$ cat src/rtl/prt_riscv_cpu_wb.sv
// Write-back stage: retires execute results, waits for load data, extracts and extends load lanes.
// Optional load timeout is enabled with `define PRT_RISCV_WB_TMO_EN.
module prt_riscv_cpu_wb #(
  parameter int P_IDX = 4,
  parameter int P_TMO = 255
) (
  input  logic             CLK_IN,
  input  logic             RST_IN,
  input  logic             EXE_VLD_IN,
  output logic             EXE_RDY_OUT,
  input  logic [P_IDX-1:0] EXE_RD_IDX_IN,
  input  logic [31:0]      EXE_DAT_IN,
  input  logic             EXE_LD_IN,
  input  logic [2:0]       EXE_LD_FMT_IN,
  input  logic [1:0]       EXE_LD_OFS_IN,
  input  logic [31:0]      MEM_DAT_IN,
  input  logic             MEM_VLD_IN,
  output logic [P_IDX-1:0] RD_IDX_OUT,
  output logic [31:0]      RD_DAT_OUT,
  output logic             RD_WR_OUT,
  output logic             LD_PEND_OUT,
  output logic [P_IDX-1:0] LD_IDX_OUT,
  input  logic             ERR_CLR_IN,
  output logic [1:0]       ERR_OUT
);

  localparam logic S_IDLE      = 1'b0;
  localparam logic S_LOAD_WAIT = 1'b1;

  logic        state;
  logic [2:0]  ld_fmt;
  logic [1:0]  ld_ofs;
  logic [7:0]  ld_byte;
  logic [15:0] ld_half;
  logic [31:0] ld_val;
  logic        accept;
  logic        unexp_vld;
  logic        tmo_hit;

  assign EXE_RDY_OUT = (state == S_IDLE);
  assign accept      = EXE_VLD_IN & EXE_RDY_OUT;
  assign unexp_vld   = MEM_VLD_IN & (state == S_IDLE);

`ifdef PRT_RISCV_WB_TMO_EN
  logic [15:0] wait_cnt;

  // Fires in the cycle where the counter would step onto P_TMO; a response in that cycle wins.
  assign tmo_hit = (state == S_LOAD_WAIT) && !MEM_VLD_IN &&
                   (({1'b0, wait_cnt} + 17'd1) == 17'(P_TMO));

  always_ff @(posedge CLK_IN) begin
    if (RST_IN)
      wait_cnt <= '0;
    else if (accept && EXE_LD_IN)
      wait_cnt <= '0;
    else if (state == S_LOAD_WAIT)
      wait_cnt <= wait_cnt + 16'd1;
  end
`else
  logic unused_tmo;
  assign unused_tmo = (P_TMO != 0);
  assign tmo_hit    = 1'b0;
`endif

  always_comb begin
    ld_byte = MEM_DAT_IN[7:0];
    case (ld_ofs)
      2'd1:    ld_byte = MEM_DAT_IN[15:8];
      2'd2:    ld_byte = MEM_DAT_IN[23:16];
      2'd3:    ld_byte = MEM_DAT_IN[31:24];
      default: ld_byte = MEM_DAT_IN[7:0];
    endcase
    ld_half = ld_ofs[1] ? MEM_DAT_IN[31:16] : MEM_DAT_IN[15:0];
    // Reserved funct3 encodings fall through to a full word.
    case (ld_fmt)
      3'b000:  ld_val = {{24{ld_byte[7]}}, ld_byte};
      3'b001:  ld_val = {{16{ld_half[15]}}, ld_half};
      3'b100:  ld_val = {24'd0, ld_byte};
      3'b101:  ld_val = {16'd0, ld_half};
      default: ld_val = MEM_DAT_IN;
    endcase
  end

  always_ff @(posedge CLK_IN) begin
    if (RST_IN) begin
      state       <= S_IDLE;
      ld_fmt      <= 3'd0;
      ld_ofs      <= 2'd0;
      RD_IDX_OUT  <= '0;
      RD_DAT_OUT  <= 32'd0;
      RD_WR_OUT   <= 1'b0;
      LD_PEND_OUT <= 1'b0;
      LD_IDX_OUT  <= '0;
      ERR_OUT     <= 2'b00;
    end else begin
      RD_WR_OUT  <= 1'b0;
      ERR_OUT[0] <= unexp_vld | (ERR_OUT[0] & ~ERR_CLR_IN);
      ERR_OUT[1] <= tmo_hit   | (ERR_OUT[1] & ~ERR_CLR_IN);
      case (state)
        S_IDLE: begin
          if (accept) begin
            if (EXE_LD_IN) begin
              ld_fmt      <= EXE_LD_FMT_IN;
              ld_ofs      <= EXE_LD_OFS_IN;
              LD_IDX_OUT  <= EXE_RD_IDX_IN;
              LD_PEND_OUT <= 1'b1;
              state       <= S_LOAD_WAIT;
            end else begin
              RD_IDX_OUT <= EXE_RD_IDX_IN;
              RD_DAT_OUT <= EXE_DAT_IN;
              RD_WR_OUT  <= (EXE_RD_IDX_IN != '0);
            end
          end
        end
        S_LOAD_WAIT: begin
          if (MEM_VLD_IN) begin
            RD_IDX_OUT  <= LD_IDX_OUT;
            RD_DAT_OUT  <= ld_val;
            RD_WR_OUT   <= (LD_IDX_OUT != '0);
            LD_PEND_OUT <= 1'b0;
            state       <= S_IDLE;
          end else if (tmo_hit) begin
            LD_PEND_OUT <= 1'b0;
            state       <= S_IDLE;
          end
        end
        default: state <= S_IDLE;
      endcase
    end
  end

endmodule

$ cat config.mk
export PLATFORM = asap7
export DESIGN_NAME = prt_riscv_cpu_wb
export DESIGN_NICKNAME = d
export VERILOG_FILES = /design/src/rtl/prt_riscv_cpu_wb.sv
export SDC_FILE = /design/constraint.sdc
export NUM_CORES = 1
export LEC_CHECK = 0
export ABC_AREA = 0
export ABC_CLOCK_PERIOD_IN_PS = 260
export CAP_MARGIN = 20
export CORE_ASPECT_RATIO = 1.5
export CORE_MARGIN = 1
export CORE_UTILIZATION = 50
export CORNER = TC
export DETAILED_ROUTE_END_ITERATION = 7
export DONT_BUFFER_PORTS = 1
export GPL_TIMING_DRIVEN = 0
export PLACE_DENSITY = 0.68
export RECOVER_POWER = 25
export SYNTH_ARGS = -nofsm -noshare
export SYNTH_HDL_FRONTEND = slang
export SYNTH_SLANG_ARGS = --single-unit
$ cat constraint.sdc
# times in ps, capacitances in fF
create_clock -name CLK_IN -period 260 [get_ports CLK_IN]
set_input_delay 13 -clock CLK_IN [delete_from_list [all_inputs] [get_ports CLK_IN]]
set_output_delay 13 -clock CLK_IN [all_outputs]
set_load 1 [all_outputs]
==> Yosys cells after proc, flatten, opt, wreduce, memory -nomap -nowiden <==
Index checks and enable logic that the tools add are counted.
{ "classes": {"n_bitwise": 7, "reduce_logical": 6, "n_mux": 23, "eq_ne": 10} }
{ "ops": {"columns": ["cell", "count"], "rows": [
  ["case mux 32 bit (4 select lines)", 1],
  ["two-way mux 32 bit", 3],
  ["case mux 32 bit (2 select lines)", 1],
  ["case mux 8 bit (3 select lines)", 1],
  ["two-way mux 16 bit", 1],
  ["two-way mux 4 bit", 3],
  ["two-way mux 1 bit", 9],
  ["AND reduction 3 bit", 3],
  ["case mux 4 bit (2 select lines)", 1],
  ["nonzero test 4 bit", 2],
  ["equality test 3 bit (second input constant)", 2],
  ["case mux 1 bit (2 select lines)", 3],
  ["bitwise AND 1 bit", 4],
  ["equality test 2 bit (second input constant)", 2],
  ["inequality test 2 x 1 -> 1 bit (second input constant)", 2],
  ["inequality test 2 bit (second input constant)", 2],
  ["equality test 3 x 1 -> 1 bit (second input constant)", 1],
  ["logical NOT 3 bit", 1],
  ["equality test 2 x 1 -> 1 bit (second input constant)", 1],
  ["NOT 1 bit", 2],
  ["OR 1 bit", 1]
]} }
{ "word_totals": {"input_bits": 79, "ff_bits": 50, "out_inout_bits": 45} }

==> Depth between registers and ports, before layout <==
Gate-level depths: netlist (run 1).
{ "depth": {"depth_word": 5, "ltp_mapped": 7, "depth_no_buf": 5} }

==> Worst setup path before layout (run 1) <==
OpenSTA, ideal clock, no wires.
{ "synth_path": {"path_type": "reg-to-reg", "startpoint": "reg ld_ofs[1]", "endpoint": "reg RD_DAT_OUT[10]", "stages_incl_launch_ff": 6, "arrival_ps": 224.3, "slack_ps": 15.0, "synth_period_minus_slack_ps": 245.0, "n_path_buf": 0, "cell_sequence": "DFFHQNx1 > INVx1 > OA211x2 > OR3x1 > OA211x2 > OAI21x1"} }
{ "synth_via": {"elab_chain_len": 5} }
{ "synth_rtl": {"columns": ["item", "line", "rtl"], "rows": [
  ["from (decl)", "32", "logic [1:0] ld_ofs;"],
  ["from (signal assigned)", "88", "ld_ofs <= 2'd0;"],
  ["from (signal assigned)", "104", "ld_ofs <= EXE_LD_OFS_IN;"],
  ["equality test 2 bit / equality test 2 x 1 -> 1 bit (equally long branches)", "67", "case (ld_ofs)"],
  ["case mux 8 bit (3 select lines)", "67", null],
  ["case mux 32 bit (4 select lines) *", "75", "case (ld_fmt)"],
  ["two-way mux 32 bit *", "116", "if (MEM_VLD_IN) begin"],
  ["case mux 32 bit (2 select lines) *", "99", "case (state)"],
  ["to (signal assigned)", "118", "RD_DAT_OUT <= ld_val;"],
  ["to (decl)", "19", "output logic [31:0] RD_DAT_OUT,"]
]} }
Mark *: on every way between the ends. The rest lies on a longest branch, timed or not. The select of a mux whose other input is x is not followed.
A chain may end at the register's enable or synchronous reset.

==> Final worst setup path (run 1) <==
{ "layout_path": {"startpoint": "reg ld_fmt[0]", "endpoint": "reg RD_DAT_OUT[12]"} }
{ "layout_via": {"elab_chain_len": 4} }
{ "layout_rtl": {"columns": ["item", "line", "rtl"], "rows": [
  ["from (decl)", "31", "logic [2:0] ld_fmt;"],
  ["from (signal assigned)", "87", "ld_fmt <= 3'd0;"],
  ["from (signal assigned)", "103", "ld_fmt <= EXE_LD_FMT_IN;"],
  ["equality test 3 bit (tied with other cells)", "75", null],
  ["case mux 32 bit (4 select lines) *", "75", null],
  ["two-way mux 32 bit *", "116", null],
  ["case mux 32 bit (2 select lines) *", "99", null]
]} }
Marks and branches as above.

==> key figures, run 1 <==
Logic synthesis
  – Top_reg_cell synth: DFFHQNx1
  – Main combinational cell family by area after synthesis: compound AO/OA/AOI/OAI gates
  – Synth Cell Area: 46.6 um2
  – Syn nets: 475
  – Synthesis-stage register bit count: 50
  – Ys Warns: 1
  – Async SR Flop Fraction: 0%
  – Complex-gate fraction of the synthesized area: 38.2%
  – Cell variety after synth: 28
  – Syn Inst Count: 396
  – Post-synthesis adder-cell area fraction: 0%
  – Sequential-to-total area share from yosys stat: 31.3%
  – Average cell area after synthesis: 0.118 um2
  – Xor-xnor portion of the synthesized cell area: 0%
  – Simple-Gate Fraction of Synth Area: 18.0%

STA
  – Slew margin rel.: 78.3%
  – Clock skew: 3.39 ps
  – Final Hold Vio Count: 0
  – Setup tns final: 0 ps
  – WHS: 0.793 ps
  – Final period util: 98.7%
  – Setup violators final: 0
  – Fmax: 3900 MHz
  – Tightest Pin Transition: 69.6 ps
  – Slew Limit Fails: 0
  – Tmin final: 257 ps

Route
  – Drt first pass iters: 4
  – DRC Markers: 0
  – ANT nets after route: 0
  – M4 Wirelength: 139 um
  – Vias: 4512
  – Wire length per cell: 2.14 um
  – DRT iter0 DRCs: 115
  – Via density: 7.13
  – Routed WL: 1360 um
  – WL M3: 687 um
  – M2 wire length: 406 um

Floorplanning
  – Die Y: 13.8 um
  – Io pins: 124
  – Starting Density: 51.2%
  – Cell Rows: 43
  – Die ar.: 137 um2
  – Core Footprint: 90.9 um2
  – Die Width: 9.88 um

Worst setup path
  – CP endpoint kind: flip-flop
  – CP required: 308 ps
  – Crit path max fanout: 9
  – Critical path arrival: 304 ps
  – CP Class: reg2reg
  – Setup crit start kind: flip-flop

GRT
  – GRT Total Usage: 11.3%
  – Total grt overflow: 0
  – First-pass GRT wire length: 1950 um
  – Number of global-route vias before repair: 4106
  – Largest net degree at the start of global routing: 17

Clock tree
  – CTS Buf Count: 5
  – Clock root cell: BUFx4
  – CTS tree: done
  – Clock latency at the later pin of the worst-skew pair: 60 ps
  – Clock Sinks: 50
  – Reg clk slew, reported paths: 33 ps
  – H-Tree Depth: 2
  – Clock Tree Buf Depth: 2

Final layout
  – Nets@finish: 625
  – Leading cell type in the layout, fill and taps excluded: BUFx2
  – Most frequent cells in the layout: BUFx2 (164), INVx1 (66), DFFHQNx1 (49)
  – Ratio of cells with drive above 1 in the final layout: 51.4%
  – Antenna cells: 0
  – Finished Core Util: 67.2%
  – Final Non-Filler Cells: 633
  – Synth-to-Final Area Change: 31.1%

Worst hold path
  – Tightest Hold Check Type: in2reg

Placement
  – Hpwl dp: 996 um
  – # port buffers: 0
  – Routability cong.: 0.571
  – Placed cell count: 482

Run
  – Max cap viols: 0

Power and ir drop
  – Power per Cell Area: 10100 nW/um2
  – Design Power: 0.615 mW
  – P_leak: 54.0 nW
  – Max VDD drop: 0.00428 V

Status
  – Status: completed
power by group:
group	switching [mW]	internal, mW
clock	0.0805	0.0830
sequential	0.00735	0.249
combinational	0.0953	0.0992
total	0.183	0.432
what timing repair did:
item                                    CTS  global route
hold buffers                            102            37
hold endpoints to repair                 50            31
endpoints found under the setup margin   20            27
setup buffers                             0             4
resized for setup                         5             6
pin swaps                                 0             1
flip-flops by register name (all words and copies together), names as in the netlist, 2 cells and up:
signal	count
RD_DAT_OUT	32
ld_ofs	2
ERR_OUT	2
LD_IDX_OUT	4
ld_fmt	3
RD_IDX_OUT	4
routing by layer:
metal	vias up	GRT usage, %	part of all wire, %
M1	1702	-	-
M6	0	0	0
M4	96	4.09	10
M7	-	0	0
M3	362	23.7	51
M2	2350	20.1	30
M5	2	7.06	9.1
cell type report:
type,instances,area (um2)
well taps,86,2.51
repair buffers,143,10.5
flip-flops and latches,50,14.6
multi-input cells,243,26.3
clock buffers,7,1.06
fillers,494,29.9
clock inverters,1,0.117
inverters,70,3.16
plain buffers,33,2.78
worst paths after layout:
kind                          startpoint                     endpoint  slack [ps]  cells past startpoint
max reg2reg       ld_fmt[0]$_SDFFE_PP0P_  RD_DAT_OUT[12]$_SDFFE_PP0P_           3                      6
min                       MEM_DAT_IN[23]  RD_DAT_OUT[23]$_SDFFE_PP0P_         0.8                      3
min reg2reg  RD_DAT_OUT[11]$_SDFFE_PP0P_  RD_DAT_OUT[11]$_SDFFE_PP0P_          62                      2
max               ld_fmt[0]$_SDFFE_PP0P_  RD_DAT_OUT[12]$_SDFFE_PP0P_           3                      6
critical path, cell delays in order, from the launching register on:
cell,delay [ps]
DFFHQNx1,58
BUFx6f,25
INVx4,11
OR3x1,40
OR3x2,48
OA211x2,46
OAI21x1,14
cells in the mapped netlist, types with 8 or more instances:
| master | instances | area [um2] |
|---|---|---|
| AND2x2 | 11 | 0.962 |
| AND4x1 | 9 | 0.919 |
| AO21x1 | 30 | 2.62 |
| AO32x1 | 19 | 2.22 |
| AOI211x1 | 14 | 2.45 |
| AOI22x1 | 8 | 1.17 |
| BUFx2 | 28 | 2.04 |
| DFFHQNx1 | 50 | 14.6 |
| INVx1 | 68 | 2.97 |
| NAND2x1 | 17 | 1.49 |
| OA211x2 | 31 | 3.62 |
| OA21x2 | 43 | 4.39 |
| OR3x1 | 34 | 2.97 |
cells by family (layout without fill, tap and decap cells):
family / after synthesis / after routing
compound gates: 156 / 156
buf+inv: 103 / 254
simple gates: 87 / 87
flops: 50 / 50
stage by stage:
step,worst slack (ps),cell area (um2)
3_5_place_dp,-9.71,49.1
5_1_grt,-0.214,61.0
4_1_cts,0.187,57.8
6_report,3.42,61.0
2_1_floorplan,15.0,46.6
3_3_place_gp,-6.34,49.1
Note: power is estimated with default switching activity, not from simulation.
==> run 2: changes to the inputs <==
--- a/config.mk
+++ b/config.mk
@@ -12,6 +12,7 @@
 export CORE_MARGIN = 1
 export CORE_UTILIZATION = 50
 export CORNER = TC
+export CTS_BUF_LIST = BUFx2_ASAP7_75t_R BUFx4_ASAP7_75t_R BUFx8_ASAP7_75t_R
 export DETAILED_ROUTE_END_ITERATION = 7
 export DONT_BUFFER_PORTS = 1
 export GPL_TIMING_DRIVEN = 0
==> key figures, run 2 (synthesis gave the netlist of run 1 again) <==
Power and ir drop
  – Switching pwr: 0.183 mW (about the same)
  – P_leak: 53.3 nW (was 54.0 nW)
  – Power per Cell Area: 9620 nW/um2 (was 10100 nW/um2)
  – Max VDD drop: 0.00439 V (was 0.00428 V)
  – Int Pwr: 0.400 mW (was 0.432 mW)
  – Comb pwr share: 33.0% (was 31.6%)
  – Sequential Power Share: 44.0% (was 41.7%)
  – Clock share of power: 23.0% (was 26.6%)
  – Sw frac: 31.4% (was 29.8%)

Worst setup path
  – FF-to-FF End: RD_DAT_OUT[11]$_SDFFE_PP0P_ (was RD_DAT_OUT[12]$_SDFFE_PP0P_)
  – R2r setup slk: 5 ps (was 3 ps)
  – FF-to-FF Start: ld_fmt[0]$_SDFFE_PP0P_ (unchanged)
  – Setup crit start kind: flip-flop (unchanged)
  – Critical path arrival: 303 ps (was 304 ps)
  – CP required: 308 ps (about the same)
  – CP Class: reg2reg (unchanged)
  – Crit path max fanout: 9 (unchanged)
  – CP endpoint kind: flip-flop (unchanged)
  – FF-to-FF path depth: 6 (unchanged)

Clock tree
  – Reg clk slew, reported paths: 34 ps (was 33 ps)
  – Clock latency at the later pin of the worst-skew pair: 60 ps (about the same)
  – Clock Sinks: 50 (unchanged)
  – CTS Buf Count: 5 (unchanged)
  – CTS tree: done (unchanged)
  – Clock Tree Buf Depth: 2 (unchanged)
  – Clock root cell: BUFx4 (unchanged)
  – H-Tree Depth: 2 (unchanged)

GRT
  – Number of global-route vias before repair: 4111 (was 4106)
  – GRT Total Usage: 11.2% (was 11.3%)
  – Total grt overflow: 0 (unchanged)
  – First-pass GRT wire length: 1950 um (about the same)
  – Largest net degree at the start of global routing: 17 (unchanged)

STA
  – Clock skew: 3.66 ps (was 3.39 ps)
  – WHS: -0.0943 ps (was 0.793 ps)
  – Tmin final: 255 ps (was 257 ps)
  – Slew margin rel.: 78.0% (was 78.3%)
  – Fmax: 3920 MHz (was 3900 MHz)
  – Final Hold Vio Count: 1 (was 0)
  – Tightest Pin Transition: 70.5 ps (was 69.6 ps)
  – RSZ-0062 raised after global routing: false
  – Slew Limit Fails: 0 (unchanged)
  – Setup violators final: 0 (unchanged)
  – Final period util: 98.1% (was 98.7%)

Final layout
  – Top reg by flops: RD_DAT_OUT (unchanged)
  – Ratio of cells with drive above 1 in the final layout: 51.3% (was 51.4%)
  – Nets@finish: 624 (was 625)
  – Final Cell Area: 60.6 um2 (was 61.0 um2)
  – Biggest regs: RD_DAT_OUT x32, LD_IDX_OUT x4, RD_IDX_OUT x4 (unchanged)
  – Most frequent cells in the layout: BUFx2 (165), INVx1 (66), DFFHQNx1 (49) (was BUFx2 (164), INVx1 (66), DFFHQNx1 (49))
  – Max reg flops: 32 (unchanged)
  – Antenna cells: 0 (unchanged)
  – Leading cell type in the layout, fill and taps excluded: BUFx2 (unchanged)
  – Synth-to-Final Area Change: 30.2% (was 31.1%)
  – Finished Core Util: 66.7% (was 67.2%)
  – Filler cells: 496 (was 494)

Floorplanning
  – Cell Rows: 43 (unchanged)
  – Core Footprint: 90.9 um2 (unchanged)
  – Io pins: 124 (unchanged)
  – Starting Density: 51.2% (unchanged)
  – Die Width: 9.88 um (unchanged)
  – Die Y: 13.8 um (unchanged)
  – Die ar.: 137 um2 (unchanged)

Placement
  – Placed cell areas: 49.1 um2 (unchanged)
  – Routability cong.: 0.571 (unchanged)
  – Hpwl dp: 996 um (unchanged)
  – # port buffers: 0 (unchanged)

Status
  – Failing checks: negative hold slack
  – Status: finished, violations left (was completed)

Route
  – DRC Markers: 0 (unchanged)
  – DRT iter0 DRCs: 100 (was 115)
  – Drt first pass iters: 4 (unchanged)
  – Via density: 7.04 (was 7.13)
  – ANT nets after route: 0 (unchanged)
  – Wire length per cell: 2.14 um (about the same)
  – Vias: 4448 (was 4512)
  – Routed WL: 1350 um (was 1360 um)

Worst hold path
  – Hold EP: RD_DAT_OUT[23]$_SDFFE_PP0P_ (unchanged)
  – Tightest Hold Check Type: in2reg (unchanged)
  – Hold Crit Start: MEM_DAT_IN[23] (unchanged)
  – Hold Path Depth: 3 (unchanged)

Run
  – Max cap viols: 0 (unchanged)
## run 2: changes by cell type in the layout (fill, tap and decap cells not counted)
cell / delta
BUFx4f: -2
INVx4: +2
BUFx2: +1
BUFx24: -1
BUFx3: -1
BUFx8: +1
INVx3: -1
## run 2: cell type report
| class | count | area (um2) | area share [%] |
|---|---|---|---|
| clock buffers | 6 | 0.685 | 1.13 |
| plain buffers | 32 | 2.67 | 4.40 |
| multi-input cells | 243 | 26.3 | 43.3 |
| flip-flops and latches | 50 | 14.6 | 24.1 |
| well taps | 86 | 2.51 | 4.14 |
| inverters | 70 | 3.18 | 5.24 |
| repair buffers | 143 | 10.5 | 17.4 |
| clock inverters | 2 | 0.204 | 0.337 |
## run 2: power groups by stage
stage	clock (mW)	combinational, mW	sequential, mW
finish	0.134	0.193	0.257
global route	0.139	0.201	0.258
CTS	0.134	0.176	0.257
detailed placement	0	0.146	0.266
global placement	0	0.145	0.266
floorplan	0	0.130	0.265
## run 2: metrics by stage
| stage | instances | setup TNS, ps | worst slack, ps | power [mW] |
|---|---|---|---|---|
| after global routing | 632 | 0 | 0.275 | 0.597 |
| final | 632 | 0 | 5.02 | 0.583 |
| after detailed placement | 482 | -119 | -9.71 | 0.412 |
| after CTS | 592 | 0 | 0.121 | 0.567 |
| after floorplan | 396 | 0 | 15.0 | 0.395 |
| after global placement | 482 | -69.0 | -6.34 | 0.411 |
## run 2: critical path, cell delays in order (launching register included)
cell	delay (ps)
DFFHQNx1	58
BUFx6f	25
INVx4	11
OR3x1	40
OR3x2	48
OA211x2	46
OAI21x1	13
## run 2: how the worst max path moves through the flow
stage / startpoint / to / slack [ps] / cells after the start
3_5_place_dp: ld_ofs[1]$_SDFFE_PP0P_ / RD_DAT_OUT[8]$_SDFFE_PP0P_ / -10 / 5
6_report: ld_fmt[0]$_SDFFE_PP0P_ / RD_DAT_OUT[11]$_SDFFE_PP0P_ / 5 / 6
2_1_floorplan: ld_ofs[1]$_SDFFE_PP0P_ / RD_DAT_OUT[10]$_SDFFE_PP0P_ / 15 / 5
5_1_grt: ld_fmt[0]$_SDFFE_PP0P_ / RD_DAT_OUT[8]$_SDFFE_PP0P_ / 0.3 / 6
4_1_cts: ld_ofs[1]$_SDFFE_PP0P_ / RD_DAT_OUT[8]$_SDFFE_PP0P_ / 0.1 / 5
3_3_place_gp: ld_ofs[1]$_SDFFE_PP0P_ / RD_DAT_OUT[11]$_SDFFE_PP0P_ / -6 / 5
## run 2: routing by layer
metal,routed length [um],track usage [%]
M5,110,7.06
M3,694,23.6
M2,403,20.0
M7,0,0
M6,0,0
M4,143,4.09
## run 2: repair_timing
action	CTS	global route
pin swaps	0	1
setup endpoints to repair	20	26
gates cloned	0	0
endpoints found under the hold margin	50	30
hold buffers	102	38
setup buffers	0	3
gates resized for setup	5	7
==> run 3: changes to the inputs <==
==> constraint.sdc (replaced) <==
# times in ps, capacitances in fF
create_clock -name CLK_IN -period 260 [get_ports CLK_IN]
set_input_delay 39 -clock CLK_IN [delete_from_list [all_inputs] [get_ports CLK_IN]]
set_output_delay 39 -clock CLK_IN [all_outputs]
set_load 1 [all_outputs]
==> key figures, run 3 (synthesis gave the netlist of run 1 again) <==
Floorplanning
  – Die Y: 13.8 um (unchanged)
  – Die ar.: 137 um2 (unchanged)
  – Cell Rows: 43 (unchanged)
  – Core Footprint: 90.9 um2 (unchanged)
  – Starting Density: 51.2% (unchanged)
  – Die Width: 9.88 um (unchanged)
  – Io pins: 124 (unchanged)

Worst setup path
  – Critical path arrival: 303 ps (about the same)
  – CP required: 309 ps (was 308 ps)
  – CP endpoint kind: flip-flop (unchanged)
  – Crit path max fanout: 10 (was 9)
  – Setup crit start kind: flip-flop (unchanged)
  – CP Class: reg2reg (unchanged)

Route
  – WL M3: 593 um (was 694 um)
  – Routed WL: 1220 um (was 1350 um)
  – DRT iter0 DRCs: 100 (unchanged)
  – Drt first pass iters: 4 (unchanged)
  – M4 Wirelength: 130 um (was 143 um)
  – Vias: 3816 (was 4448)
  – M2 wire length: 370 um (was 403 um)
  – ANT nets after route: 0 (unchanged)
  – Via density: 7.48 (was 7.04)
  – DRC Markers: 0 (unchanged)
  – Wire length per cell: 2.39 um (was 2.14 um)

Final layout
  – Antenna cells: 0 (unchanged)
  – Max reg flops: 32 (unchanged)
  – Synth-to-Final Area Change: 11.1% (was 30.2%)
  – Final Non-Filler Cells: 510 (was 632)
  – Biggest regs: RD_DAT_OUT x32, LD_IDX_OUT x4, RD_IDX_OUT x4 (unchanged)
  – Leading cell type in the layout, fill and taps excluded: INVx1 (was BUFx2)
  – Most frequent cells in the layout: INVx1 (66), DFFHQNx1 (49), BUFx2 (43), OA21x2 (43), OR3x1 (33) (was BUFx2 (165), INVx1 (66), DFFHQNx1 (49))
  – Ratio of cells with drive above 1 in the final layout: 37.0% (was 51.3%)
  – Nets@finish: 502 (was 624)
  – Top reg by flops: RD_DAT_OUT (unchanged)

GRT
  – Largest net degree at the start of global routing: 17 (unchanged)
  – GRT Total Usage: 10.6% (was 11.2%)
  – Total grt overflow: 0 (unchanged)
  – First-pass GRT wire length: 1810 um (was 1950 um)
  – Number of global-route vias before repair: 3719 (was 4111)

STA
  – Final Hold Vio Count: 0 (was 1)
  – Clock skew: 4.15 ps (was 3.66 ps)
  – Setup violators final: 0 (unchanged)
  – Slew Limit Fails: 0 (unchanged)
  – Final period util: 97.9% (was 98.1%)
  – Tmin final: 255 ps (about the same)
  – Tightest Pin Transition: 70.0 ps (was 70.5 ps)
  – RSZ-0062 raised after global routing: true (was false)
  – Fmax: 3930 MHz (was 3920 MHz)
  – Slew margin rel.: 78.1% (was 78.0%)

Placement
  – # port buffers: 0 (unchanged)
  – Placed cell count: 482 (unchanged)
  – Routability cong.: 0.571 (unchanged)
  – Hpwl dp: 996 um (unchanged)

Power and ir drop
  – Design Power: 0.544 mW (was 0.583 mW)
  – Max VDD drop: 0.00427 V (was 0.00439 V)
  – Power per Cell Area: 10500 nW/um2 (was 9620 nW/um2)
  – P_leak: 43.9 nW (was 53.3 nW)

Clock tree
  – Clock Tree Buf Depth: 2 (unchanged)
  – H-Tree Depth: 2 (unchanged)
  – CTS Buf Count: 5 (unchanged)
  – CTS tree: done (unchanged)
  – Reg clk slew, reported paths: 31 ps (was 34 ps)
  – Clock Sinks: 50 (unchanged)
  – Clock root cell: BUFx4 (unchanged)
  – Clock latency at the later pin of the worst-skew pair: 60 ps (about the same)

Status
  – Status: completed (was finished, violations left)

Run
  – Max cap viols: 0 (unchanged)

Worst hold path
  – Tightest Hold Check Type: in2reg (unchanged)
==> run 3: cell count changes in the layout (fill, tap and decap cells not counted), sizes merged <==
cell  before  now
BUF      181   59
==> run 3: repair_timing <==
action / in CTS / in global routing
hold buffers: 12 / 6
hold endpoints to repair: 13 / 6
setup buffers: 0 / 2
setup endpoints to repair: 20 / 25
pin swaps: 0 / 2
gates resized for setup: 5 / 5
==> run 3: worst max-delay path: stages (launching register included) <==
cell and delay [ps]:
DFFHQNx1 75, AND2x2 37, AOI22x1 34, AND2x4 34
BUFx2 31, AO32x1 30
==> run 3: final cells by class <==
type / count / area [um2]
tap: 86 / 2.51
multi-input combinational: 243 / 26.3
fill: 548 / 39.2
sequential: 50 / 14.6
clock inverter: 2 / 0.204
clock buffer: 6 / 0.685
timing repair buffer: 20 / 1.55
buffer: 33 / 2.78
inverter: 70 / 3.16
==> run 3: per-layer routing <==
layer | global-route usage, % | part of all wire (%) | vias to the layer above
M2 | 18.1 | 30 | 1998
M1 | - | - | 1456
M6 | 0 | 0 | 0
M3 | 21.8 | 49 | 270
M4 | 4.83 | 11 | 92
M7 | 0 | 0 | -
M5 | 7.06 | 10 | 0
==> run 3: worst paths after layout <==
kind | startpoint | to | slack [ps] | cells after the start
max | state$_SDFF_PP0_ | RD_DAT_OUT[21]$_SDFFE_PP0P_ | 5 | 5
min | MEM_DAT_IN[14] | RD_DAT_OUT[14]$_SDFFE_PP0P_ | 0.6 | 3
max reg2reg | state$_SDFF_PP0_ | RD_DAT_OUT[21]$_SDFFE_PP0P_ | 5 | 5
min reg2reg | RD_DAT_OUT[11]$_SDFFE_PP0P_ | RD_DAT_OUT[11]$_SDFFE_PP0P_ | 63 | 2
==> run 3: power breakdown <==
part	total (mW)	leakage [nW]	switching (mW)	internal, mW
clock	0.133	1.09	0.0808	0.0527
sequential	0.257	11.3	0.00729	0.249
combinational	0.154	31.5	0.0819	0.0725
total	0.544	43.9	0.170	0.374
==> run 3: per-stage QoR <==
step                utilization, %  instance area, um2  hold slack (ps)  TNS [ps]  setup WS, ps
finish                        56.9                51.7            0.598         0          5.43
global route                  56.9                51.7            0.241    -0.973        -0.680
CTS                           56.0                50.9            0.247         0         0.121
detailed placement            54.0                49.1             47.9      -119         -9.71
global placement              54.0                49.1             47.7     -69.0         -6.34
floorplan                        -                46.6             46.6         0          15.0
